<file path="src/rtl/alarm_bank_if.sv">
// alarm_bank_if: running-clock inputs, edit/dismiss controls and per-channel
// status of an alarm_bank. master drives the controls, slave is the bank.
interface alarm_bank_if #(
  parameter int unsigned NUM_ALARMS = 2
);
  localparam int unsigned SEL_W = (NUM_ALARMS > 1) ? $clog2(NUM_ALARMS) : 1;

  logic                  sec_tick_pi;
  logic [5:0]            clock_seconds_pi;
  logic [5:0]            clock_minutes_pi;
  logic [4:0]            clock_hours_pi;
  logic [SEL_W-1:0]      sel_pi;
  logic                  inc_minute_pi;
  logic                  inc_hour_pi;
  logic [NUM_ALARMS-1:0] alarm_en_pi;
  logic                  ack_pi;
  logic                  snooze_pi;
  logic [5:0]            sel_minutes_po;
  logic [4:0]            sel_hours_po;
  logic [NUM_ALARMS-1:0] ringing_po;
  logic [NUM_ALARMS-1:0] snoozed_po;
  logic                  any_ringing_po;

  modport master (
    output sec_tick_pi, clock_seconds_pi, clock_minutes_pi, clock_hours_pi,
    output sel_pi, inc_minute_pi, inc_hour_pi, alarm_en_pi, ack_pi, snooze_pi,
    input  sel_minutes_po, sel_hours_po, ringing_po, snoozed_po, any_ringing_po
  );

  modport slave (
    input  sec_tick_pi, clock_seconds_pi, clock_minutes_pi, clock_hours_pi,
    input  sel_pi, inc_minute_pi, inc_hour_pi, alarm_en_pi, ack_pi, snooze_pi,
    output sel_minutes_po, sel_hours_po, ringing_po, snoozed_po, any_ringing_po
  );
endinterface

</file>
<file path="src/rtl/alarm_bank.sv">
// alarm_bank: NUM_ALARMS independent alarm channels, each with an editable
// alarm time, a match-edge trigger and an IDLE/ARMED/RINGING/SNOOZED FSM with
// ring auto-timeout. Snooze support is built only when ALARM_SNOOZE_EN is
// defined; otherwise snooze_pi is ignored and snoozed_po reads 0.
module alarm_bank #(
  parameter int unsigned NUM_ALARMS     = 2,
  parameter int unsigned HOUR_MODE      = 12,
  parameter int unsigned SNOOZE_MIN     = 9,
  parameter int unsigned RING_TIMEOUT_S = 60
) (
  input  logic        clk_pi,
  input  logic        rst_pi,
  alarm_bank_if.slave bus
);

  localparam int unsigned RING_W   = $clog2(RING_TIMEOUT_S + 1);
  localparam logic [4:0]  RST_HOUR = (HOUR_MODE == 12) ? 5'd12 : 5'd0;
`ifdef ALARM_SNOOZE_EN
  localparam int unsigned SNZ_TOT  = SNOOZE_MIN * 60;
  localparam int unsigned SNZ_W    = $clog2(SNZ_TOT + 1);
`endif

  // Elaboration-time guard on the supported parameter ranges
  if (NUM_ALARMS < 1 || NUM_ALARMS > 8 || (HOUR_MODE != 12 && HOUR_MODE != 24) ||
      SNOOZE_MIN < 1 || SNOOZE_MIN > 59 ||
      RING_TIMEOUT_S < 1 || RING_TIMEOUT_S > 1023) begin : g_bad_params
    $error("alarm_bank: parameter out of supported range");
  end

  typedef enum logic [1:0] {
    ST_IDLE    = 2'd0,
    ST_ARMED   = 2'd1,
    ST_RINGING = 2'd2,
    ST_SNOOZED = 2'd3
  } state_t;

  logic [5:0]            r_min [NUM_ALARMS];
  logic [4:0]            r_hr  [NUM_ALARMS];
  state_t                r_state     [NUM_ALARMS];
  state_t                w_state_nxt [NUM_ALARMS];
  logic [RING_W-1:0]     r_ring_tmr     [NUM_ALARMS];
  logic [RING_W-1:0]     w_ring_tmr_nxt [NUM_ALARMS];
  logic [NUM_ALARMS-1:0] w_match;
  logic [NUM_ALARMS-1:0] r_match;
  logic [NUM_ALARMS-1:0] w_trig;
  logic [NUM_ALARMS-1:0] w_ringing_nxt;
  logic [NUM_ALARMS-1:0] r_ringing;
  logic                  r_any_ringing;
`ifdef ALARM_SNOOZE_EN
  logic [SNZ_W-1:0]      r_snz_tmr     [NUM_ALARMS];
  logic [SNZ_W-1:0]      w_snz_tmr_nxt [NUM_ALARMS];
  logic [NUM_ALARMS-1:0] w_snoozed_nxt;
  logic [NUM_ALARMS-1:0] r_snoozed;
`else
  logic                  w_unused_snooze;
  assign w_unused_snooze = bus.snooze_pi;
`endif

  // Next hour value, wrapping within the configured time base
  function automatic logic [4:0] f_hr_inc(input logic [4:0] hr);
    if (HOUR_MODE == 12) return (hr >= 5'd12) ? 5'd1 : hr + 5'd1;
    return (hr >= 5'd23) ? 5'd0 : hr + 5'd1;
  endfunction

  // Alarm time registers, edited only through the selected channel
  always_ff @(posedge clk_pi) begin
    if (rst_pi) begin
      for (int i = 0; i < NUM_ALARMS; i++) begin
        r_min[i] <= '0;
        r_hr[i]  <= RST_HOUR;
      end
    end else begin
      for (int i = 0; i < NUM_ALARMS; i++) begin
        if (32'(bus.sel_pi) == 32'(i)) begin
          if (bus.inc_minute_pi) r_min[i] <= (r_min[i] >= 6'd59) ? 6'd0 : r_min[i] + 6'd1;
          if (bus.inc_hour_pi)   r_hr[i]  <= f_hr_inc(r_hr[i]);
        end
      end
    end
  end

  // Readback of the selected channel; out-of-range selects read 0:0
  always_comb begin
    bus.sel_minutes_po = '0;
    bus.sel_hours_po   = '0;
    for (int i = 0; i < NUM_ALARMS; i++) begin
      if (32'(bus.sel_pi) == 32'(i)) begin
        bus.sel_minutes_po = r_min[i];
        bus.sel_hours_po   = r_hr[i];
      end
    end
  end

  // Exact-second match against the running clock
  always_comb begin
    w_match = '0;
    for (int i = 0; i < NUM_ALARMS; i++) begin
      w_match[i] = (bus.clock_seconds_pi == 6'd0) &&
                   (bus.clock_minutes_pi == r_min[i]) &&
                   (bus.clock_hours_pi   == r_hr[i]);
    end
  end

  // Only the rising edge fires, so an ack inside the matching second sticks
  assign w_trig = w_match & ~r_match;

  // Per-channel next state and timers; disable beats ack beats snooze beats timers
  always_comb begin
    w_ringing_nxt = '0;
`ifdef ALARM_SNOOZE_EN
    w_snoozed_nxt = '0;
`endif
    for (int i = 0; i < NUM_ALARMS; i++) begin
      w_state_nxt[i]    = r_state[i];
      w_ring_tmr_nxt[i] = r_ring_tmr[i];
`ifdef ALARM_SNOOZE_EN
      w_snz_tmr_nxt[i]  = r_snz_tmr[i];
`endif
      if (!bus.alarm_en_pi[i]) begin
        w_state_nxt[i] = ST_IDLE;
      end else begin
        case (r_state[i])
          ST_IDLE: w_state_nxt[i] = ST_ARMED;
          ST_ARMED: begin
            if (w_trig[i]) begin
              w_state_nxt[i]    = ST_RINGING;
              w_ring_tmr_nxt[i] = RING_W'(RING_TIMEOUT_S);
            end
          end
          ST_RINGING: begin
            if (bus.ack_pi) begin
              w_state_nxt[i] = ST_ARMED;
            end
`ifdef ALARM_SNOOZE_EN
            else if (bus.snooze_pi) begin
              w_state_nxt[i]   = ST_SNOOZED;
              w_snz_tmr_nxt[i] = SNZ_W'(SNZ_TOT);
            end
`endif
            else if (bus.sec_tick_pi) begin
              if (r_ring_tmr[i] <= RING_W'(1)) w_state_nxt[i] = ST_ARMED;
              else w_ring_tmr_nxt[i] = r_ring_tmr[i] - RING_W'(1);
            end
          end
`ifdef ALARM_SNOOZE_EN
          ST_SNOOZED: begin
            if (bus.ack_pi) begin
              w_state_nxt[i] = ST_ARMED;
            end else if (bus.sec_tick_pi) begin
              if (r_snz_tmr[i] <= SNZ_W'(1)) begin
                w_state_nxt[i]    = ST_RINGING;
                w_ring_tmr_nxt[i] = RING_W'(RING_TIMEOUT_S);
              end else begin
                w_snz_tmr_nxt[i] = r_snz_tmr[i] - SNZ_W'(1);
              end
            end
          end
`endif
          default: w_state_nxt[i] = ST_IDLE;
        endcase
      end
      w_ringing_nxt[i] = (w_state_nxt[i] == ST_RINGING);
`ifdef ALARM_SNOOZE_EN
      w_snoozed_nxt[i] = (w_state_nxt[i] == ST_SNOOZED);
`endif
    end
  end

  // State, timer, match history and registered status outputs
  always_ff @(posedge clk_pi) begin
    if (rst_pi) begin
      for (int i = 0; i < NUM_ALARMS; i++) begin
        r_state[i]    <= ST_IDLE;
        r_ring_tmr[i] <= '0;
`ifdef ALARM_SNOOZE_EN
        r_snz_tmr[i]  <= '0;
`endif
      end
      r_match       <= '0;
      r_ringing     <= '0;
      r_any_ringing <= 1'b0;
`ifdef ALARM_SNOOZE_EN
      r_snoozed     <= '0;
`endif
    end else begin
      for (int i = 0; i < NUM_ALARMS; i++) begin
        r_state[i]    <= w_state_nxt[i];
        r_ring_tmr[i] <= w_ring_tmr_nxt[i];
`ifdef ALARM_SNOOZE_EN
        r_snz_tmr[i]  <= w_snz_tmr_nxt[i];
`endif
      end
      r_match       <= w_match;
      r_ringing     <= w_ringing_nxt;
      r_any_ringing <= |w_ringing_nxt;
`ifdef ALARM_SNOOZE_EN
      r_snoozed     <= w_snoozed_nxt;
`endif
    end
  end

  assign bus.ringing_po     = r_ringing;
  assign bus.any_ringing_po = r_any_ringing;
`ifdef ALARM_SNOOZE_EN
  assign bus.snoozed_po     = r_snoozed;
`else
  assign bus.snoozed_po     = '0;
`endif

endmodule

</file>
<file path="src/flat_wrapper.sv">
// flat-port wrapper written by rule: the top's interface ports become plain ports
module alarm_bank_flat 
#(
  parameter int unsigned NUM_ALARMS     = 2,
  parameter int unsigned HOUR_MODE      = 12,
  parameter int unsigned SNOOZE_MIN     = 9,
  parameter int unsigned RING_TIMEOUT_S = 60
)
  (clk_pi, rst_pi, bus_sec_tick_pi, bus_clock_seconds_pi, bus_clock_minutes_pi, bus_clock_hours_pi, bus_sel_pi, bus_inc_minute_pi, bus_inc_hour_pi, bus_alarm_en_pi, bus_ack_pi, bus_snooze_pi, bus_sel_minutes_po, bus_sel_hours_po, bus_ringing_po, bus_snoozed_po, bus_any_ringing_po);
  alarm_bank_if #(.NUM_ALARMS(NUM_ALARMS)) bus_i ();
  input  logic clk_pi;
  input  logic rst_pi;
  input wire logic [$bits(bus_i.sec_tick_pi)-1:0] bus_sec_tick_pi;
  input wire logic [$bits(bus_i.clock_seconds_pi)-1:0] bus_clock_seconds_pi;
  input wire logic [$bits(bus_i.clock_minutes_pi)-1:0] bus_clock_minutes_pi;
  input wire logic [$bits(bus_i.clock_hours_pi)-1:0] bus_clock_hours_pi;
  input wire logic [$bits(bus_i.sel_pi)-1:0] bus_sel_pi;
  input wire logic [$bits(bus_i.inc_minute_pi)-1:0] bus_inc_minute_pi;
  input wire logic [$bits(bus_i.inc_hour_pi)-1:0] bus_inc_hour_pi;
  input wire logic [$bits(bus_i.alarm_en_pi)-1:0] bus_alarm_en_pi;
  input wire logic [$bits(bus_i.ack_pi)-1:0] bus_ack_pi;
  input wire logic [$bits(bus_i.snooze_pi)-1:0] bus_snooze_pi;
  output wire logic [$bits(bus_i.sel_minutes_po)-1:0] bus_sel_minutes_po;
  output wire logic [$bits(bus_i.sel_hours_po)-1:0] bus_sel_hours_po;
  output wire logic [$bits(bus_i.ringing_po)-1:0] bus_ringing_po;
  output wire logic [$bits(bus_i.snoozed_po)-1:0] bus_snoozed_po;
  output wire logic [$bits(bus_i.any_ringing_po)-1:0] bus_any_ringing_po;
  assign bus_i.sec_tick_pi = bus_sec_tick_pi;
  assign bus_i.clock_seconds_pi = bus_clock_seconds_pi;
  assign bus_i.clock_minutes_pi = bus_clock_minutes_pi;
  assign bus_i.clock_hours_pi = bus_clock_hours_pi;
  assign bus_i.sel_pi = bus_sel_pi;
  assign bus_i.inc_minute_pi = bus_inc_minute_pi;
  assign bus_i.inc_hour_pi = bus_inc_hour_pi;
  assign bus_i.alarm_en_pi = bus_alarm_en_pi;
  assign bus_i.ack_pi = bus_ack_pi;
  assign bus_i.snooze_pi = bus_snooze_pi;
  assign bus_sel_minutes_po = bus_i.sel_minutes_po;
  assign bus_sel_hours_po = bus_i.sel_hours_po;
  assign bus_ringing_po = bus_i.ringing_po;
  assign bus_snoozed_po = bus_i.snoozed_po;
  assign bus_any_ringing_po = bus_i.any_ringing_po;
  alarm_bank #(.NUM_ALARMS(NUM_ALARMS), .HOUR_MODE(HOUR_MODE), .SNOOZE_MIN(SNOOZE_MIN), .RING_TIMEOUT_S(RING_TIMEOUT_S)) u_core (.clk_pi(clk_pi), .rst_pi(rst_pi), .bus(bus_i));
endmodule
</file>
<file path="config.mk">
export PLATFORM = ihp-sg13g2
export DESIGN_NAME = alarm_bank_flat
export DESIGN_NICKNAME = d
export VERILOG_FILES = /design/src/rtl/alarm_bank_if.sv /design/src/rtl/alarm_bank.sv /design/src/flat_wrapper.sv
export SDC_FILE = /design/constraint.sdc
export NUM_CORES = 1
export LEC_CHECK = 0
export BUFFER_PORTS_ARGS = -buffer_cell sg13g2_buf_2
export CORE_MARGIN = 20
export CORE_UTILIZATION = 30
export CTS_CLUSTER_SIZE = 8
export DETAILED_ROUTE_END_ITERATION = 12
export GPL_TIMING_DRIVEN = 0
export HOLD_SLACK_MARGIN = 0.12
export PLACE_DENSITY = 0.49
export RECOVER_POWER = 50
export SLEW_MARGIN = 20
export SYNTH_ARGS = -nofsm -noshare
export SYNTH_HDL_FRONTEND = slang
export SYNTH_SLANG_ARGS = --single-unit
export TNS_END_PERCENT = 5
</file>
<file path="constraint.sdc">
create_clock -name clk_pi -period 2.6 [get_ports clk_pi]
set_input_delay 0.13 -clock clk_pi [delete_from_list [all_inputs] [get_ports clk_pi]]
set_output_delay 0.13 -clock clk_pi [all_outputs]
set_load 0.02 [all_outputs]
</file>
<file path="ihp-sg13g2_excerpts/config.mk">
# Excerpt of ihp-sg13g2/config.mk
# The design's config.mk overrides what is set with ?=.
export DONT_USE_CELLS += \
sg13g2_lgcp_1 \
sg13g2_sighold \
sg13g2_slgcp_1 \
sg13g2_dfrbp_2
export IO_PLACER_V ?= Metal2
export IO_PLACER_H ?= Metal3
export MIN_ROUTING_LAYER    ?= Metal2
export MAX_ROUTING_LAYER    ?= Metal5
</file>
<file path="ihp-sg13g2_excerpts/tech.lef">
# Excerpt of ihp-sg13g2/lef/sg13g2_tech.lef
LAYER Metal1
  TYPE ROUTING ;
  DIRECTION HORIZONTAL ;
  PITCH 0.42 ;
  WIDTH 0.16 ;
END Metal1
LAYER Metal2
  TYPE ROUTING ;
  DIRECTION VERTICAL ;
  PITCH 0.48 ;
  WIDTH 0.20 ;
END Metal2
LAYER Metal3
  TYPE ROUTING ;
  DIRECTION HORIZONTAL ;
  PITCH 0.42 ;
  WIDTH 0.20 ;
END Metal3
LAYER Metal4
  TYPE ROUTING ;
  DIRECTION VERTICAL ;
  PITCH 0.48 ;
  WIDTH 0.20 ;
END Metal4
LAYER Metal5
  TYPE ROUTING ;
  DIRECTION HORIZONTAL ;
  PITCH 0.42 ;
  WIDTH 0.20 ;
END Metal5
# Excerpt of ihp-sg13g2/lef/sg13g2_stdcell.lef
SITE CoreSite
  CLASS CORE ;
  SIZE 0.48 BY 3.78 ;
END CoreSite
</file>
<file path="ihp-sg13g2_excerpts/setRC.tcl">
# Excerpt of ihp-sg13g2/setRC.tcl
# kohm/um and pF/um, for estimates until the routed wires are extracted.
set_layer_rc -layer Metal2 -resistance 2.53519E-03 -capacitance 1.69121E-04
set_layer_rc -layer Metal3 -resistance 1.54329E-03 -capacitance 1.82832E-04
set_layer_rc -layer Metal4 -resistance 6.31424E-04 -capacitance 1.66454E-04
set_layer_rc -layer Metal5 -resistance 6.84051E-04 -capacitance 8.57431E-05
set_wire_rc -signal -resistance 2.07259E-03 -capacitance 1.73072E-04
set_wire_rc -clock -resistance 2.48603E-03 -capacitance 1.44812E-04
</file>
<file path="ihp-sg13g2_excerpts/cells.lib">
/* Parts of the Liberty data used for synthesis and timing (excerpt, values as in the source). It
   holds, for a selection of cell families, the type with the most total area after synthesis of run
   1. Some cells of the worst setup path after synthesis of run 1 are included. Some of that path's
   arcs have their delay table, in full. The other tables are samples, cut to their first index
   points. Everything else is left out. */
/* ihp-sg13g2/lib/sg13g2_stdcell_typ_1p20V_25C.lib */
library (sg13g2_stdcell_typ_1p20V_25C) {
  delay_model : table_lookup;
  capacitive_load_unit (1,pf);
  leakage_power_unit : "1pW";
  time_unit : "1ns";
  voltage_unit : "1V";
  nom_temperature : 25;
  nom_voltage : 1.2;
  operating_conditions (sg13g2_stdcell_typ_1p20V_25C) {
    process : 1;
    temperature : 25;
    voltage : 1.2;
  }
  power_lut_template (POWER_7x7ds1) {
    variable_1 : input_transition_time;
    variable_2 : total_output_net_capacitance;
  }
  lu_table_template (TIMING_DELAY_7x7ds1) {
    variable_1 : input_net_transition;
    variable_2 : total_output_net_capacitance;
  }
  power_lut_template (passive_POWER_7x1ds1) {
    variable_1 : input_transition_time;
  }
  cell (sg13g2_a21oi_1) {
    area : 9.072;
    cell_leakage_power : 114.477;
    pin (Y) {
      direction : "output";
      function : "!((A1*A2)+B1)";
    }
    pin (A1) {
      direction : "input";
      capacitance : 0.00301392;
    }
    pin (A2) {
      direction : "input";
      capacitance : 0.00304949;
    }
    pin (B1) {
      direction : "input";
      capacitance : 0.00287829;
    }
  }
  cell (sg13g2_buf_16) {
    area : 45.36;
    pin (X) {
      direction : "output";
      function : "A";
      timing () {
        related_pin : "A";
        timing_sense : positive_unate;
        timing_type : combinational;
        cell_rise (TIMING_DELAY_7x7ds1) {
          index_1 ("0.0186, 0.0966, 0.174, 0.3294, 0.6408, 1.263, 2.5074");
          index_2 ("0.001, 0.3744, 0.624, 1.0368, 1.728, 2.88, 4.8");
          values ( \
            "0.0559696, 0.129942, 0.174003, 0.246122, 0.366899, 0.567565, 0.901839", \
            "0.09361, 0.168776, 0.212744, 0.284899, 0.405533, 0.606663, 0.940961", \
            "0.118026, 0.195208, 0.238981, 0.311206, 0.431669, 0.632459, 0.966917", \
            "0.153532, 0.234971, 0.278392, 0.350112, 0.470125, 0.670778, 1.00496", \
            "0.20233, 0.294003, 0.336776, 0.408536, 0.527923, 0.72739, 1.06152", \
            "0.267844, 0.375442, 0.419163, 0.490642, 0.60992, 0.808407, 1.14129", \
            "0.357741, 0.487835, 0.534002, 0.609052, 0.728364, 0.926306, 1.25873" \
          );
        }
      }
    }
    pin (A) {
      direction : "input";
      capacitance : 0.0170499;
    }
  }
  cell (sg13g2_dfrbpq_1) {
    area : 48.9888;
    cell_leakage_power : 510.516;
    pin (Q) {
      direction : "output";
      function : "IQ";
    }
    pin (CLK) {
      direction : "input";
      capacitance : 0.00276968;
      internal_power () {
        rise_power (passive_POWER_7x1ds1) {
          index_1 ("0.0186, 0.0966");
          values ( \
            "0.0110468, 0.0106605" \
          );
        }
      }
    }
    pin (D) {
      direction : "input";
      capacitance : 0.00141962;
    }
    pin (RESET_B) {
      direction : "input";
      capacitance : 0.00508666;
    }
    ff (IQ,IQN) {
      clear : "RESET_B'";
      clocked_on : "CLK";
      next_state : "D";
    }
  }
  cell (sg13g2_nand4_1) {
    area : 10.8864;
    pin (Y) {
      direction : "output";
      function : "!(A*B*C*D)";
      timing () {
        related_pin : "B";
        timing_sense : negative_unate;
        timing_type : combinational;
        cell_fall (TIMING_DELAY_7x7ds1) {
          index_1 ("0.0186, 0.0966, 0.174, 0.3294, 0.6408, 1.263, 2.5074");
          index_2 ("0.001, 0.0234, 0.039, 0.0648, 0.108, 0.18, 0.3");
          values ( \
            "0.0712232, 0.249198, 0.371532, 0.573904, 0.912287, 1.4768, 2.41725", \
            "0.0971045, 0.281225, 0.404159, 0.607289, 0.945852, 1.51009, 2.45048", \
            "0.115536, 0.311595, 0.435433, 0.638403, 0.97753, 1.54208, 2.48256", \
            "0.142168, 0.366828, 0.495835, 0.701153, 1.0408, 1.60588, 2.54714", \
            "0.179651, 0.458491, 0.602686, 0.821321, 1.16821, 1.73442, 2.67545", \
            "0.235331, 0.597597, 0.774187, 1.02576, 1.4034, 1.98936, 2.93715", \
            "0.322433, 0.80121, 1.02814, 1.34115, 1.78887, 2.44142, 3.4374" \
          );
        }
      }
    }
    pin (A) {
      direction : "input";
      capacitance : 0.00287103;
    }
    pin (B) {
      direction : "input";
      capacitance : 0.00301034;
    }
    pin (C) {
      direction : "input";
      capacitance : 0.00302907;
    }
    pin (D) {
      direction : "input";
      capacitance : 0.00299934;
    }
  }
  cell (sg13g2_nor4_2) {
    area : 21.7728;
    pin (Y) {
      direction : "output";
      function : "!(A+B+C+D)";
      timing () {
        related_pin : "B";
        timing_sense : negative_unate;
        timing_type : combinational;
        cell_rise (TIMING_DELAY_7x7ds1) {
          index_1 ("0.0186, 0.0966, 0.174, 0.3294, 0.6408, 1.263, 2.5074");
          index_2 ("0.001, 0.0468, 0.078, 0.1296, 0.216, 0.36, 0.6");
          values ( \
            "0.106402, 0.381209, 0.565723, 0.870422, 1.38039, 2.23012, 3.64633", \
            "0.131772, 0.407908, 0.592791, 0.898184, 1.40872, 2.25888, 3.6756", \
            "0.148284, 0.429142, 0.614416, 0.91995, 1.43094, 2.28123, 3.69725", \
            "0.171035, 0.469407, 0.655678, 0.961455, 1.47611, 2.32276, 3.73989", \
            "0.198486, 0.541047, 0.735455, 1.04524, 1.55715, 2.40812, 3.82583", \
            "0.229612, 0.652975, 0.869757, 1.19948, 1.724, 2.5772, 3.99471", \
            "0.283305, 0.82364, 1.08197, 1.45514, 2.02385, 2.90841, 4.33699" \
          );
        }
      }
    }
    pin (A) {
      direction : "input";
      capacitance : 0.00575888;
    }
    pin (B) {
      direction : "input";
      capacitance : 0.00571716;
    }
    pin (C) {
      direction : "input";
      capacitance : 0.00567206;
    }
    pin (D) {
      direction : "input";
      capacitance : 0.00553397;
    }
  }
  cell (sg13g2_o21ai_1) {
    area : 9.072;
    cell_leakage_power : 126.64;
    pin (Y) {
      direction : "output";
      function : "!((A1+A2)*B1)";
    }
    pin (A1) {
      direction : "input";
      capacitance : 0.00337155;
    }
    pin (A2) {
      direction : "input";
      capacitance : 0.0033406;
    }
    pin (B1) {
      direction : "input";
      capacitance : 0.00320963;
    }
  }
  cell (sg13g2_xnor2_1) {
    area : 14.5152;
    cell_leakage_power : 194.767;
    pin (Y) {
      direction : "output";
      function : "!(A^B)";
      internal_power () {
        related_pin : "B";
        rise_power (POWER_7x7ds1) {
          index_1 ("0.0186, 0.0966, 0.174");
          index_2 ("0.001, 0.0234, 0.039");
          values ( \
            "0.00795466, 0.0079216, 0.00774113", \
            "0.00761747, 0.00777512, 0.00773681", \
            "0.00762305, 0.00778906, 0.00773407" \
          );
        }
      }
    }
    pin (A) {
      direction : "input";
      capacitance : 0.00562179;
    }
    pin (B) {
      direction : "input";
      capacitance : 0.00508831;
    }
  }
}
</file>
Cells and area after synthesis of run 1, for the excerpt's cell types
{"lib_cell": "dfrbpq_1", "n": 41, "total_area_um2": 2008.5}
{"lib_cell": "xnor2_1", "n": 23, "total_area_um2": 333.8}
{"lib_cell": "o21ai_1", "n": 36, "total_area_um2": 326.6}
{"lib_cell": "a21oi_1", "n": 25, "total_area_um2": 226.8}
{"lib_cell": "nand4_1", "n": 9, "total_area_um2": 98.0}
{"lib_cell": "nor4_2", "n": 4, "total_area_um2": 87.1}
{"lib_cell": "buf_16", "n": 1, "total_area_um2": 45.4}
{"lib_cell": "other types (26)", "n": 191, "total_area_um2": 1796.2}
{"lib_cell": "total", "n": 330, "total_area_um2": 4922.4}

Cell delays on the worst setup path before layout of run 1
Ideal clock, no wire load.
{"block": "synth_launch", "path_kind": "reg2reg", "launch_clock_arrival_ns": 0.0000}
{"lib_cell": "dfrbpq_1", "pins": "CLK->Q", "edges": "rise->rise", "input_slew_ns": 0.0000, "output_load_pF": 0.0173, "cell_delay_ns": 0.1948, "t_out_ns": 0.1948}
{"lib_cell": "buf_16", "pins": "A->X", "edges": "rise->rise", "input_slew_ns": 0.0798, "output_load_pF": 0.0322, "cell_delay_ns": 0.0918, "t_out_ns": 0.2866}
{"lib_cell": "xnor2_1", "pins": "A->Y", "edges": "rise->rise", "input_slew_ns": 0.0248, "output_load_pF": 0.0031, "cell_delay_ns": 0.0818, "t_out_ns": 0.3684}
{"lib_cell": "nand4_1", "pins": "B->Y", "edges": "rise->fall", "input_slew_ns": 0.0565, "output_load_pF": 0.0106, "cell_delay_ns": 0.1614, "t_out_ns": 0.5299}
{"lib_cell": "nor4_2", "pins": "B->Y", "edges": "fall->rise", "input_slew_ns": 0.1544, "output_load_pF": 0.0272, "cell_delay_ns": 0.3040, "t_out_ns": 0.8339}
{"lib_cell": "or3_1", "pins": "C->X", "edges": "rise->rise", "input_slew_ns": 0.2911, "output_load_pF": 0.0025, "cell_delay_ns": 0.1444, "t_out_ns": 0.9783}
{"lib_cell": "and4_1", "pins": "B->X", "edges": "rise->rise", "input_slew_ns": 0.0322, "output_load_pF": 0.0014, "cell_delay_ns": 0.1343, "t_out_ns": 1.1126}
{"block": "synth_path_end", "t_arrival_ns": 1.1126, "required_ns": 2.4800, "slack_ns": 1.3675}

==> reports/results.md, run 1 <==
* **run status** completed
* **number of max-fanout violations in the final report** 0
* **overall die width** 168 microns
* **clk sinks** 41
* **average wire per standard cell** 23.5 microns
* **worst flop-to-flop path endpoint** u_core.r_ring_tmr[0][2]
* **post-synthesis mux area share** 3.35%
* **Max FO, Critical Path** 8
* **static leakage** 649 nW
* **origin of the worst setup path** u_core.r_min[0][0]
* **routed length on Metal2** 5.05 mm
* **maxcap violations** 0
* **post-CTS repair timing setup buffer count** 0
* **Cell Rows** 33
* **average vias per placed instance** 5.79
* **detailed placement HPWL** 8.07 mm
* **maximum buffer depth of the clock tree** 2
* **Reg2Reg Launch Point** u_core.r_min[0][0]
* **number of slew-limit violations in the final report** 0
* **placeable core region** 0.0159 sq mm
* **Worst R2R Setup Slack** 0.57 ns
* **non-filler cells, final** 432
* **post-detailed-route DRC marker count** 0
* **area of the die** 0.0283 sq mm
* **deepest level of the CTS H-tree** 3
* **routed length on Metal4** 123 microns
* **kind of critical path** flop to flop
* **WHS** 0.140 ns
* **syn_area_per_cell** 14.9 sq um
* **number of tapcells** 0
* **placed cell count** 416
* **fmax** 0.493 GHz
* **max_slew headroom** 82.0%
* **master cell of the clock root buffer** sg13g2_buf_4
* **Routed Wire Length** 10.1 mm
* **Clk Latency, worst-skew pair** 0.23 ns
* **residual antenna-violating net count after detailed routing** 0
* **share of the synthesized netlist area taken by xor and xnor gates** 7.67%
* **commonest cells after routing, fill and taps aside** sg13g2_dfrbpq_1, sg13g2_tiehi, sg13g2_o21ai_1
* **maximum number of pins on one net before global-route repair** 9
* **destination of the critical timing path** u_core.r_ring_tmr[0][2]
* **maximum vdd ir drop** 1.82 mV
* **sum of overflow across all layers after global routing** 0
* **fin crit period** 2.03 ns
* **Final Setup Violations** 0
* **I/O pin count** 43
* **CTS Buf Count** 9
* **summed negative setup slack over all endpoints** 0 ns
* **data arrival at the endpoint of the critical path** 2.14 ns
* **count of input and output buffers** 38
* **initial antenna violation count** 0
* **Synth Warn #** 1
* **Metal3 routed wirelength** 4.95 mm
* **FF+latch count, synth** 41
* **count of cells along the worst register-to-register path** 7
* **share of synthesized cell area in and, or, nand and nor gates** 27.5%
* **power density relative to cell area** 222 mW/mm^2
* **combinational family with the most area after synthesis** simple AND/OR/NAND/NOR gates
* **CTS Hold Bufs** 0
* **share of layout cells above drive strength 1** 10.2%
* **number of instances in the synthesized netlist** 330
* **Post-Synthesis Cell Area** 0.00492 sq mm
* **kind of path behind the tightest hold check** input port to flop
* **post-cts resize count** 0
* **starting density of the core** 30.9%
* **slew at the pin closest to its max-slew limit** 0.451 ns
* **required arrival time at the worst endpoint** 2.71 ns
* **setup repair after global routing missed its margin** false
* **clock tree from TritonCTS** built
* **number of search-and-repair iterations in the first detailed-routing pass** 4
* **compound-cell area share of the yosys netlist** 15.5%
* **clock-pin transition on the worst setup and hold timing paths** 0.05 ns
* **number of failing hold endpoints at the final stage** 0
* **count of cell types in the netlist** 33
* **endpoint type of the worst setup path** flop
* **violation count after the first detailed-routing iteration** 104
* **vias after detailed routing** 2502
* **via count of the first global-routing pass** 2604
* **fraction of the yosys area taken by sequential cells** 40.8%
* **net count of the finished layout** 454
* **overall global routing resource usage** 5.09%
* **Die Y** 168 microns
* **total inserted antenna cells** 0
* **Final GP Congestion** 0.548
* **launching element type of the critical path** flop
* **post-synthesis to final-layout area growth** 16.5%
* **Worst Clk Skew** 0.00716 ns
* **global-route wire length before repair** 16.3 mm
* **share of the clock period used by the worst path** 78.1%
-- through the flow --
step	cell area [sq um]	utilization (%)	setup slack, ns	power (mW)
after CTS	5780	36.3	0.879	1.29
after global placement	5560	34.9	1.09	0.986
final	5740	36.0	0.570	1.27
after detailed placement	5620	35.3	0.896	0.990
after floorplan	5220	-	1.37	0.947
after global routing	5740	36.0	0.467	1.32
-- area by class of cell --
type	instances	area (sq um)
buffer	11	88.9
inverter	22	120
multi-input combinational	254	2660
clock inverter	7	38.1
fill	1073	10200
clock buffer	9	131
tie	43	312
sequential	41	2010
timing repair buffer	45	379
-- worst max-delay path, stage by stage (launching register included) --
cell and delay (ns):
sg13g2_dfrbpq_1 0.18, sg13g2_dlygate4sd3_1 0.39, sg13g2_buf_1 0.17, sg13g2_xnor2_1 0.14, sg13g2_nand4_1 0.27, sg13g2_nor4_2 0.46, sg13g2_or3_1 0.17, sg13g2_and4_1 0.14
-- power by group --
part | switching [mW] | internal, mW
clock network | 0.161 | 0.136
registers | 0.00948 | 0.856
logic | 0.0623 | 0.0464
total | 0.233 | 1.04
-- worst min-delay path by stage --
stage                         startpoint                      end  slack, ns  cells after the start
global route          bus_alarm_en_pi[1]  u_core.r_ring_tmr[0][8]       0.14                      3
CTS                   bus_alarm_en_pi[1]  u_core.r_ring_tmr[0][8]       0.12                      3
finish                bus_alarm_en_pi[1]  u_core.r_ring_tmr[0][8]       0.14                      3
detailed placement  u_core.r_state[0][0]     u_core.r_state[0][0]       0.31                      1
global placement    u_core.r_state[0][0]     u_core.r_state[0][0]       0.31                      1
floorplan             bus_alarm_en_pi[1]     u_core.r_state[0][2]       0.25                      2
-- cell families (layout without fill, tap and decap cells) --
family,Yosys count,in the layout
AND/OR/NAND/NOR,142,142
flip-flops,41,41
XOR/XNOR,26,26
other,2,43
AO/OA/AOI/OAI,77,77
multiplexers,9,9
buffers and inverters,33,94
-- state kept, by name (all words and copies together) (netlist names) --
signal	cells
u_core.bus.any_ringing_po	1
u_core.bus.ringing_po	1
u_core.r_hr	10
u_core.r_match	2
u_core.r_min	12
u_core.r_ring_tmr	12
u_core.r_state	3
-- metal layers --
metal	share of wire, %	global-route usage, %	vias to the layer above
Metal1	-	-	1344
Metal2	50	11.8	1111
Metal3	49	8.88	45
Metal4	1.2	0	2
Metal5	0.059	0	-
-- cells in the mapped netlist, drive strengths merged --
cell,number,area (sq um)
inv,22,120
tiehi,1,7.26
or3,3,38.1
nor3,18,163
a221oi,6,87.1
tielo,1,7.26
nand4,9,98.0
buf,11,120
and3,4,50.8
nand2b,13,118
and2,12,109
or2,8,74.4
a21o,8,102
a22oi,2,21.7
nor2,21,152
mux2,9,165
and4,3,43.5
nand3,9,81.6
xor2,3,43.5
o21ai,36,327
nand3b,1,12.7
dfrbpq,41,2010
nor2b,9,81.6
nor4,9,142
xnor2,23,334
or4,3,43.5
a21oi,25,227
nand2,20,145
No activity file was read; power rests on OpenSTA's default activity.
==> run 2, diff against run 1 <==
PLACE_DENSITY = 0.51   (was 0.49)
clock period = 1.7 ns   (was 2.6 ns; I/O delays follow)
==> run 2 against run 1 <==
Register-to-register slack worse by 0.42 ns. Critical path depth up 1. First-iteration DRC count up 7.7%. Flip-flop and latch count unchanged. Cell area up 1.5%. Non-clock buffer count up 3. Setup slack worse by 0.42 ns. Total power up 54%. Via count down 0.92%. Fmax up 31%. Sequential share of layout area down 0.52 points. Clock-buffer cell count unchanged. Critical path type unchanged. Largest cell class unchanged.
==> reports/results.md, run 2 (same netlist as run 1, synthesis figures left out) <==
* **required arrival time at the worst endpoint** 1.82 ns, was 2.71 ns
* **total power consumption of the routed design** 1.95 mW, was 1.27 mW
* **global-route wire length before repair** 16.4 mm, was 16.3 mm
* **worst hold path cell count** 4, was 3
* **number of tapcells** 0, unchanged
* **power density relative to cell area** 335 mW/mm^2, was 222 mW/mm^2
* **vias after detailed routing** 2479, was 2502
* **maximum buffer depth of the clock tree** 2, unchanged
* **sum of overflow across all layers after global routing** 0, unchanged
* **Worst Clk Skew** 0.00657 ns, was 0.00716 ns
* **violation count after the first detailed-routing iteration** 112, was 104
* **endpoint type of the worst setup path** flop, unchanged
* **fin crit period** 1.55 ns, was 2.03 ns
* **share of the clock period used by the worst path** 91.5%, was 78.1%
* **Max FO, Critical Path** 8, unchanged
* **detailed placement HPWL** 8.17 mm, was 8.07 mm
* **share of layout cells above drive strength 1** 10.8%, was 10.2%
* **kind of path behind the tightest hold check** input port to flop, unchanged
* **area of the die** 0.0283 sq mm, unchanged
* **I/O pin count** 43, unchanged
* **top flop regs** u_core.r_min: 12 flops, u_core.r_ring_tmr: 12 flops, u_core.r_hr: 10 flops, unchanged
* **summed negative setup slack over all endpoints** 0 ns, unchanged
* **post-cts resize count** 0, unchanged
* **number of max-fanout violations in the final report** 0, unchanged
* **maximum number of pins on one net before global-route repair** 9, unchanged
* **count of input and output buffers** 38, unchanged
* **via count of the first global-routing pass** 2592, was 2604
* **number of slew-limit violations in the final report** 0, unchanged
* **residual antenna-violating net count after detailed routing** 0, unchanged
* **Routed Wire Length** 10.4 mm, was 10.1 mm
* **number of search-and-repair iterations in the first detailed-routing pass** 4, unchanged
* **Metal3 routed wirelength** 5.01 mm, was 4.95 mm
* **max_slew headroom** 85.7%, was 82.0%
* **CTS Buf Count** 9, unchanged
* **routed length on Metal2** 5.19 mm, was 5.05 mm
* **Min-Delay Endpoint** u_core.r_state[0][0], was u_core.r_ring_tmr[0][8]
* **Worst R2R Setup Slack** 0.15 ns, was 0.57 ns
* **origin of the worst setup path** u_core.r_min[0][0], unchanged
* **setup repair after global routing missed its margin** false, unchanged
* **clock-pin transition on the worst setup and hold timing paths** 0.05 ns, about the same
* **static leakage** 649 nW, about the same
* **commonest cells after routing, fill and taps aside** sg13g2_dfrbpq_1, sg13g2_tiehi, sg13g2_o21ai_1, unchanged
* **kind of critical path** flop to flop, unchanged
* **deepest level of the CTS H-tree** 3, unchanged
* **average wire per standard cell** 23.8 microns, was 23.5 microns
* **clock tree from TritonCTS** built, unchanged
* **Final Setup Violations** 0, unchanged
* **post-synthesis to final-layout area growth** 18.3%, was 16.5%
* **Reg area** 0.00201 sq mm, unchanged
* **fmax** 0.643 GHz, was 0.493 GHz
* **Reg2Reg Launch Point** u_core.r_min[0][0], unchanged
* **FILL cells** 1055, was 1073
* **clk sinks** 41, unchanged
* **overall global routing resource usage** 5.16%, was 5.09%
* **count of cells along the worst register-to-register path** 8, was 7
* **average vias per placed instance** 5.70, was 5.79
* **launching element type of the critical path** flop, unchanged
* **Cell Rows** 33, unchanged
* **run status** completed, unchanged
* **overall die width** 168 microns, unchanged
* **initial antenna violation count** 0, unchanged
* **worst flop-to-flop path endpoint** u_core.r_ring_tmr[0][0], was u_core.r_ring_tmr[0][2]
* **slew at the pin closest to its max-slew limit** 0.360 ns, was 0.451 ns
* **placeable core region** 0.0159 sq mm, unchanged
* **master cell of the clock root buffer** sg13g2_buf_4, unchanged
* **WHS** 0.148 ns, was 0.140 ns
* **number of failing hold endpoints at the final stage** 0, unchanged
* **maxcap violations** 0, unchanged
* **maximum vdd ir drop** 4.54 mV, was 1.82 mV
* **total inserted antenna cells** 0, unchanged
* **Final GP Congestion** 0.515, was 0.548
* **starting density of the core** 30.9%, unchanged
* **net count of the finished layout** 457, was 454
* **hold_sp** bus_sec_tick_pi, was bus_alarm_en_pi[1]
* **post-detailed-route DRC marker count** 0, unchanged
* **Multi-input gate area** 0.00266 sq mm, unchanged
* **routed length on Metal4** 157 microns, was 123 microns
* **Clk Latency, worst-skew pair** 0.24 ns, was 0.23 ns
* **Die Y** 168 microns, unchanged
* **data arrival at the endpoint of the critical path** 1.67 ns, was 2.14 ns
-- run 2: where the power goes --
group	internal (mW)	switching [mW]
clock	0.207	0.245
sequential	1.31	0.0154
combinational	0.0779	0.0970
total	1.59	0.357
-- run 2: area by class of cell --
cell class	count	area share [%]
inverters	22	2.06
repair buffers	48	7.48
tie cells	43	5.36
flip-flops and latches	41	34.5
clock buffers	9	2.24
plain buffers	11	2.06
multi-input cells	254	45.7
clock inverters	7	0.654
-- run 2: routing by layer --
layer	global-route usage (%)	part of all wire (%)
Metal4	0.0485	1.5
Metal2	11.7	50
Metal3	9.15	48
Metal5	0	0
-- run 2: worst max path at each step --
| stage | to | slack, ns | cells past startpoint |
|---|---|---|---|
| floorplan | u_core.r_ring_tmr[0][2] | 0.47 | 6 |
| global placement | u_core.r_ring_tmr[0][2] | 0.20 | 6 |
| detailed placement | u_core.r_ring_tmr[0][2] | 0.008 | 7 |
| CTS | u_core.r_ring_tmr[0][2] | 0.02 | 7 |
| global route | u_core.r_ring_tmr[0][4] | 0.04 | 8 |
| finish | u_core.r_ring_tmr[0][0] | 0.15 | 8 |
-- run 2: repair_timing --
action,CTS,global route
hold endpoints to repair,4,0
pin swaps,1,1
hold buffers,2,0
setup buffers,0,1
endpoints found under the setup margin,2,8
-- run 2: worst max-delay path, stage by stage, from the launching register on --
cell and delay [ns]:
sg13g2_dfrbpq_1 0.22, sg13g2_buf_16 0.09, sg13g2_buf_1 0.16, sg13g2_xnor2_1 0.14, sg13g2_nand4_1 0.25, sg13g2_nor4_2 0.22
sg13g2_buf_8 0.13, sg13g2_o21ai_1 0.07, sg13g2_mux2_1 0.16
-- run 2: stage by stage --
step / std cells / util, % / instance area [sq um] / setup slack (ns)
floorplan: 371 / - / 5220 / 0.467
global placement: 409 / 34.9 / 5560 / 0.205
detailed placement: 416 / 35.3 / 5620 / 0.00764
CTS: 434 / 36.5 / 5820 / 0.0203
global route: 435 / 36.6 / 5820 / 0.0408
finish: 435 / 36.6 / 5820 / 0.145
==> run 3, diff against run 2 <==
PLACE_DENSITY = default   (was 0.51)
==> run 3 against run 2 <==
Setup slack improved by 0.092 ns. Combinational power is essentially flat. Critical endpoint is now u_core.r_ring_tmr[0][5]. Register-to-register slack better by 0.09 ns. Clock skew grew 0.00058 ns. Critical path depth unchanged. Highest routed layer unchanged. Sequential power barely moved. Via count up 4.4%. Global-route usage decreased by 0.13 points. Clock-buffer cell count unchanged. Fmax grew 6.3%. Hold slack got worse by 0.011 ns. Non-clock buffer count shrank 1.
==> reports/results.md, run 3 (same netlist as run 1, synthesis figures left out) <==
* **run status** completed, unchanged
* **endpoint type of the worst setup path** flop, unchanged
* **overall die width** 168 microns, unchanged
* **area of the die** 0.0283 sq mm, unchanged
* **destination of the critical timing path** u_core.r_ring_tmr[0][5], was u_core.r_ring_tmr[0][0]
* **Final Setup Violations** 0, unchanged
* **origin of the worst setup path** u_core.r_min[0][0], unchanged
* **number of slew-limit violations in the final report** 0, unchanged
* **Reg2Reg Launch Point** u_core.r_min[0][0], unchanged
* **vias after detailed routing** 2588, was 2479
* **post-detailed-route DRC marker count** 0, unchanged
* **fin crit period** 1.46 ns, was 1.55 ns
* **kind of path behind the tightest hold check** input port to flop, unchanged
* **Worst Clk Skew** 0.00715 ns, was 0.00657 ns
* **launching element type of the critical path** flop, unchanged
* **share of the clock period used by the worst path** 86.1%, was 91.5%
* **via count of the first global-routing pass** 2489, was 2592
* **clock network power share** 23.0%, was 23.2%
* **maximum vdd ir drop** 4.14 mV, was 4.54 mV
* **I/O pin count** 43, unchanged
* **number of max-fanout violations in the final report** 0, unchanged
* **routed length on Metal2** 5.39 mm, was 5.19 mm
* **CTS Buf Count** 9, unchanged
* **static leakage** 645 nW, was 649 nW
* **clk sinks** 41, unchanged
* **detailed placement HPWL** 8.19 mm, was 8.17 mm
* **cell internal power dissipation** 1.59 mW, about the same
* **kind of critical path** flop to flop, unchanged
* **starting density of the core** 30.9%, unchanged
* **power density relative to cell area** 335 mW/mm^2, about the same
* **CP Cell Sequence** buf_16, buf_1, xnor2_1, nand4_1, nor4_2, buf_8, o21ai_1, a221oi_1, was buf_16, buf_1, xnor2_1, nand4_1, nor4_2, buf_8, o21ai_1, mux2_1
* **worst hold path cell count** 4, unchanged
* **overall global routing resource usage** 5.03%, was 5.16%
* **top routing layer in use** Metal4, unchanged
* **fmax** 0.684 GHz, was 0.643 GHz
* **Logic pwr share** 8.9%, was 9.0%
* **number of search-and-repair iterations in the first detailed-routing pass** 4, unchanged
* **share of layout cells above drive strength 1** 10.8%, about the same
* **maximum number of pins on one net before global-route repair** 9, unchanged
* **Clk Latency, worst-skew pair** 0.24 ns, about the same
* **critical-path cell with the highest stage delay** sg13g2_dfrbpq_1, was sg13g2_nand4_1
* **total power consumption of the routed design** 1.95 mW, about the same
* **placeable core region** 0.0159 sq mm, unchanged
* **number of failing hold endpoints at the final stage** 0, unchanged
* **FILL cells** 1061, was 1055
* **average vias per placed instance** 5.96, was 5.70
* **violation count after the first detailed-routing iteration** 135, was 112
* **average wire per standard cell** 23.6 microns, was 23.8 microns
* **slowest stage delay, CP** 0.22 ns, was 0.25 ns
* **global-route wire length before repair** 16.0 mm, was 16.4 mm
* **maxcap violations** 0, unchanged
* **initial antenna violation count** 0, unchanged
* **total non-filler cell area in the finished layout** 0.00581 sq mm, was 0.00582 sq mm
* **worst flop-to-flop path endpoint** u_core.r_ring_tmr[0][5], was u_core.r_ring_tmr[0][0]
* **Max FO, Critical Path** 8, unchanged
* **slew at the pin closest to its max-slew limit** 0.340 ns, was 0.360 ns
* **Final GP Congestion** 0.518, was 0.515
* **data arrival at the endpoint of the critical path** 1.56 ns, was 1.67 ns
* **maximum buffer depth of the clock tree** 2, unchanged
* **clock-pin transition on the worst setup and hold timing paths** 0.05 ns, about the same
* **sum of overflow across all layers after global routing** 0, unchanged
* **master cell of the clock root buffer** sg13g2_buf_4, unchanged
* **setup repair after global routing missed its margin** false, unchanged
* **count of cells along the worst register-to-register path** 8, unchanged
* **clock tree from TritonCTS** built, unchanged
* **switching fraction of total power** 18.1%, was 18.3%
* **number of tapcells** 0, unchanged
* **routed length on Metal4** 304 microns, was 157 microns
* **max_slew headroom** 86.4%, was 85.7%
* **deepest level of the CTS H-tree** 3, unchanged
* **net count of the finished layout** 456, was 457
* **Routed Wire Length** 10.2 mm, was 10.4 mm
* **Cell Rows** 33, unchanged
* **top flop regs** u_core.r_min: 12 flops, u_core.r_ring_tmr: 12 flops, u_core.r_hr: 10 flops, unchanged
* **Die Y** 168 microns, unchanged
* **sequential fraction of design power** 68.1%, was 67.9%
* **Metal3 routed wirelength** 4.56 mm, was 5.01 mm
* **total inserted antenna cells** 0, unchanged
* **residual antenna-violating net count after detailed routing** 0, unchanged
* **count of input and output buffers** 38, unchanged
* **commonest cells after routing, fill and taps aside** sg13g2_dfrbpq_1, sg13g2_tiehi, sg13g2_o21ai_1, unchanged
* **placed instance area** 0.00562 sq mm, unchanged
* **required arrival time at the worst endpoint** 1.79 ns, was 1.82 ns
* **Psw** 0.352 mW, was 0.357 mW
* **summed negative setup slack over all endpoints** 0 ns, unchanged
* **Worst R2R Setup Slack** 0.24 ns, was 0.15 ns
* **post-synthesis to final-layout area growth** 18.0%, was 18.3%
-- run 3: cell types whose count changed in the layout (fill, tap and decap cells not counted) --
cell,change
sg13g2_dlygate4sd3_1,-1
-- run 3: how the worst min path moves through the flow --
stage	startpoint	end	slack, ns
after global placement	u_core.r_ring_tmr[0][5]	u_core.r_ring_tmr[0][5]	0.31
after CTS	bus_alarm_en_pi[0]	u_core.r_ring_tmr[0][2]	0.12
final	bus_alarm_en_pi[0]	u_core.r_ring_tmr[0][2]	0.14
after global routing	bus_alarm_en_pi[0]	u_core.r_ring_tmr[0][2]	0.13
after detailed placement	u_core.r_state[0][0]	u_core.r_state[0][0]	0.31
after floorplan	bus_alarm_en_pi[1]	u_core.r_state[0][2]	0.20
-- run 3: area by class of cell --
class	instances	area (sq um)	area share [%]
Buffer	11	118	2.03
Inverter	22	120	2.06
Multi-Input combinational cell	254	2660	45.8
Clock inverter	7	38.1	0.656
Sequential cell	41	2010	34.6
Timing Repair Buffer	47	421	7.25
Clock buffer	9	131	2.25
Tie cell	43	312	5.37
-- run 3: routing by layer --
layer,GRT usage (%),vias up
Metal1,-,1350
Metal2,12.6,1164
Metal3,8.06,74
Metal4,0,0
Metal5,0,-
-- run 3: power by group through the flow --
stage | sequential [mW] | combinational (mW) | clock [mW]
2_1_floorplan | 1.34 | 0.111 | 0
3_3_place_gp | 1.34 | 0.164 | 0
3_5_place_dp | 1.34 | 0.170 | 0
4_1_cts | 1.32 | 0.173 | 0.467
5_1_grt | 1.32 | 0.191 | 0.507
6_report | 1.32 | 0.173 | 0.448
-- run 3: through the flow --
step / std cells / utilization [%] / hold WS, ns / setup slack (ns)
final: 434 / 36.5 / 0.137 / 0.237
after global routing: 434 / 36.5 / 0.133 / 0.151
after CTS: 433 / 36.4 / 0.121 / 0.0745
after detailed placement: 416 / 35.3 / 0.311 / 0.0887
after global placement: 409 / 34.9 / 0.306 / 0.259
after floorplan: 371 / - / 0.205 / 0.467
-- run 3: critical path, delay by kind of cell (launching register included) --
kind	cells	cell delay (ns)
AO/OA/AOI/OAI	2	0.20
AND/OR/NAND/NOR	2	0.38
XOR/XNOR	1	0.14
flip-flops	1	0.22
buffers and inverters	3	0.39
-- run 3: timing repair --
action,4_1_cts,5_1_grt
setup buffers,0,1
hold buffers,1,0
hold endpoints to repair,3,0
setup endpoints to repair,0,3
gates resized for setup,0,0
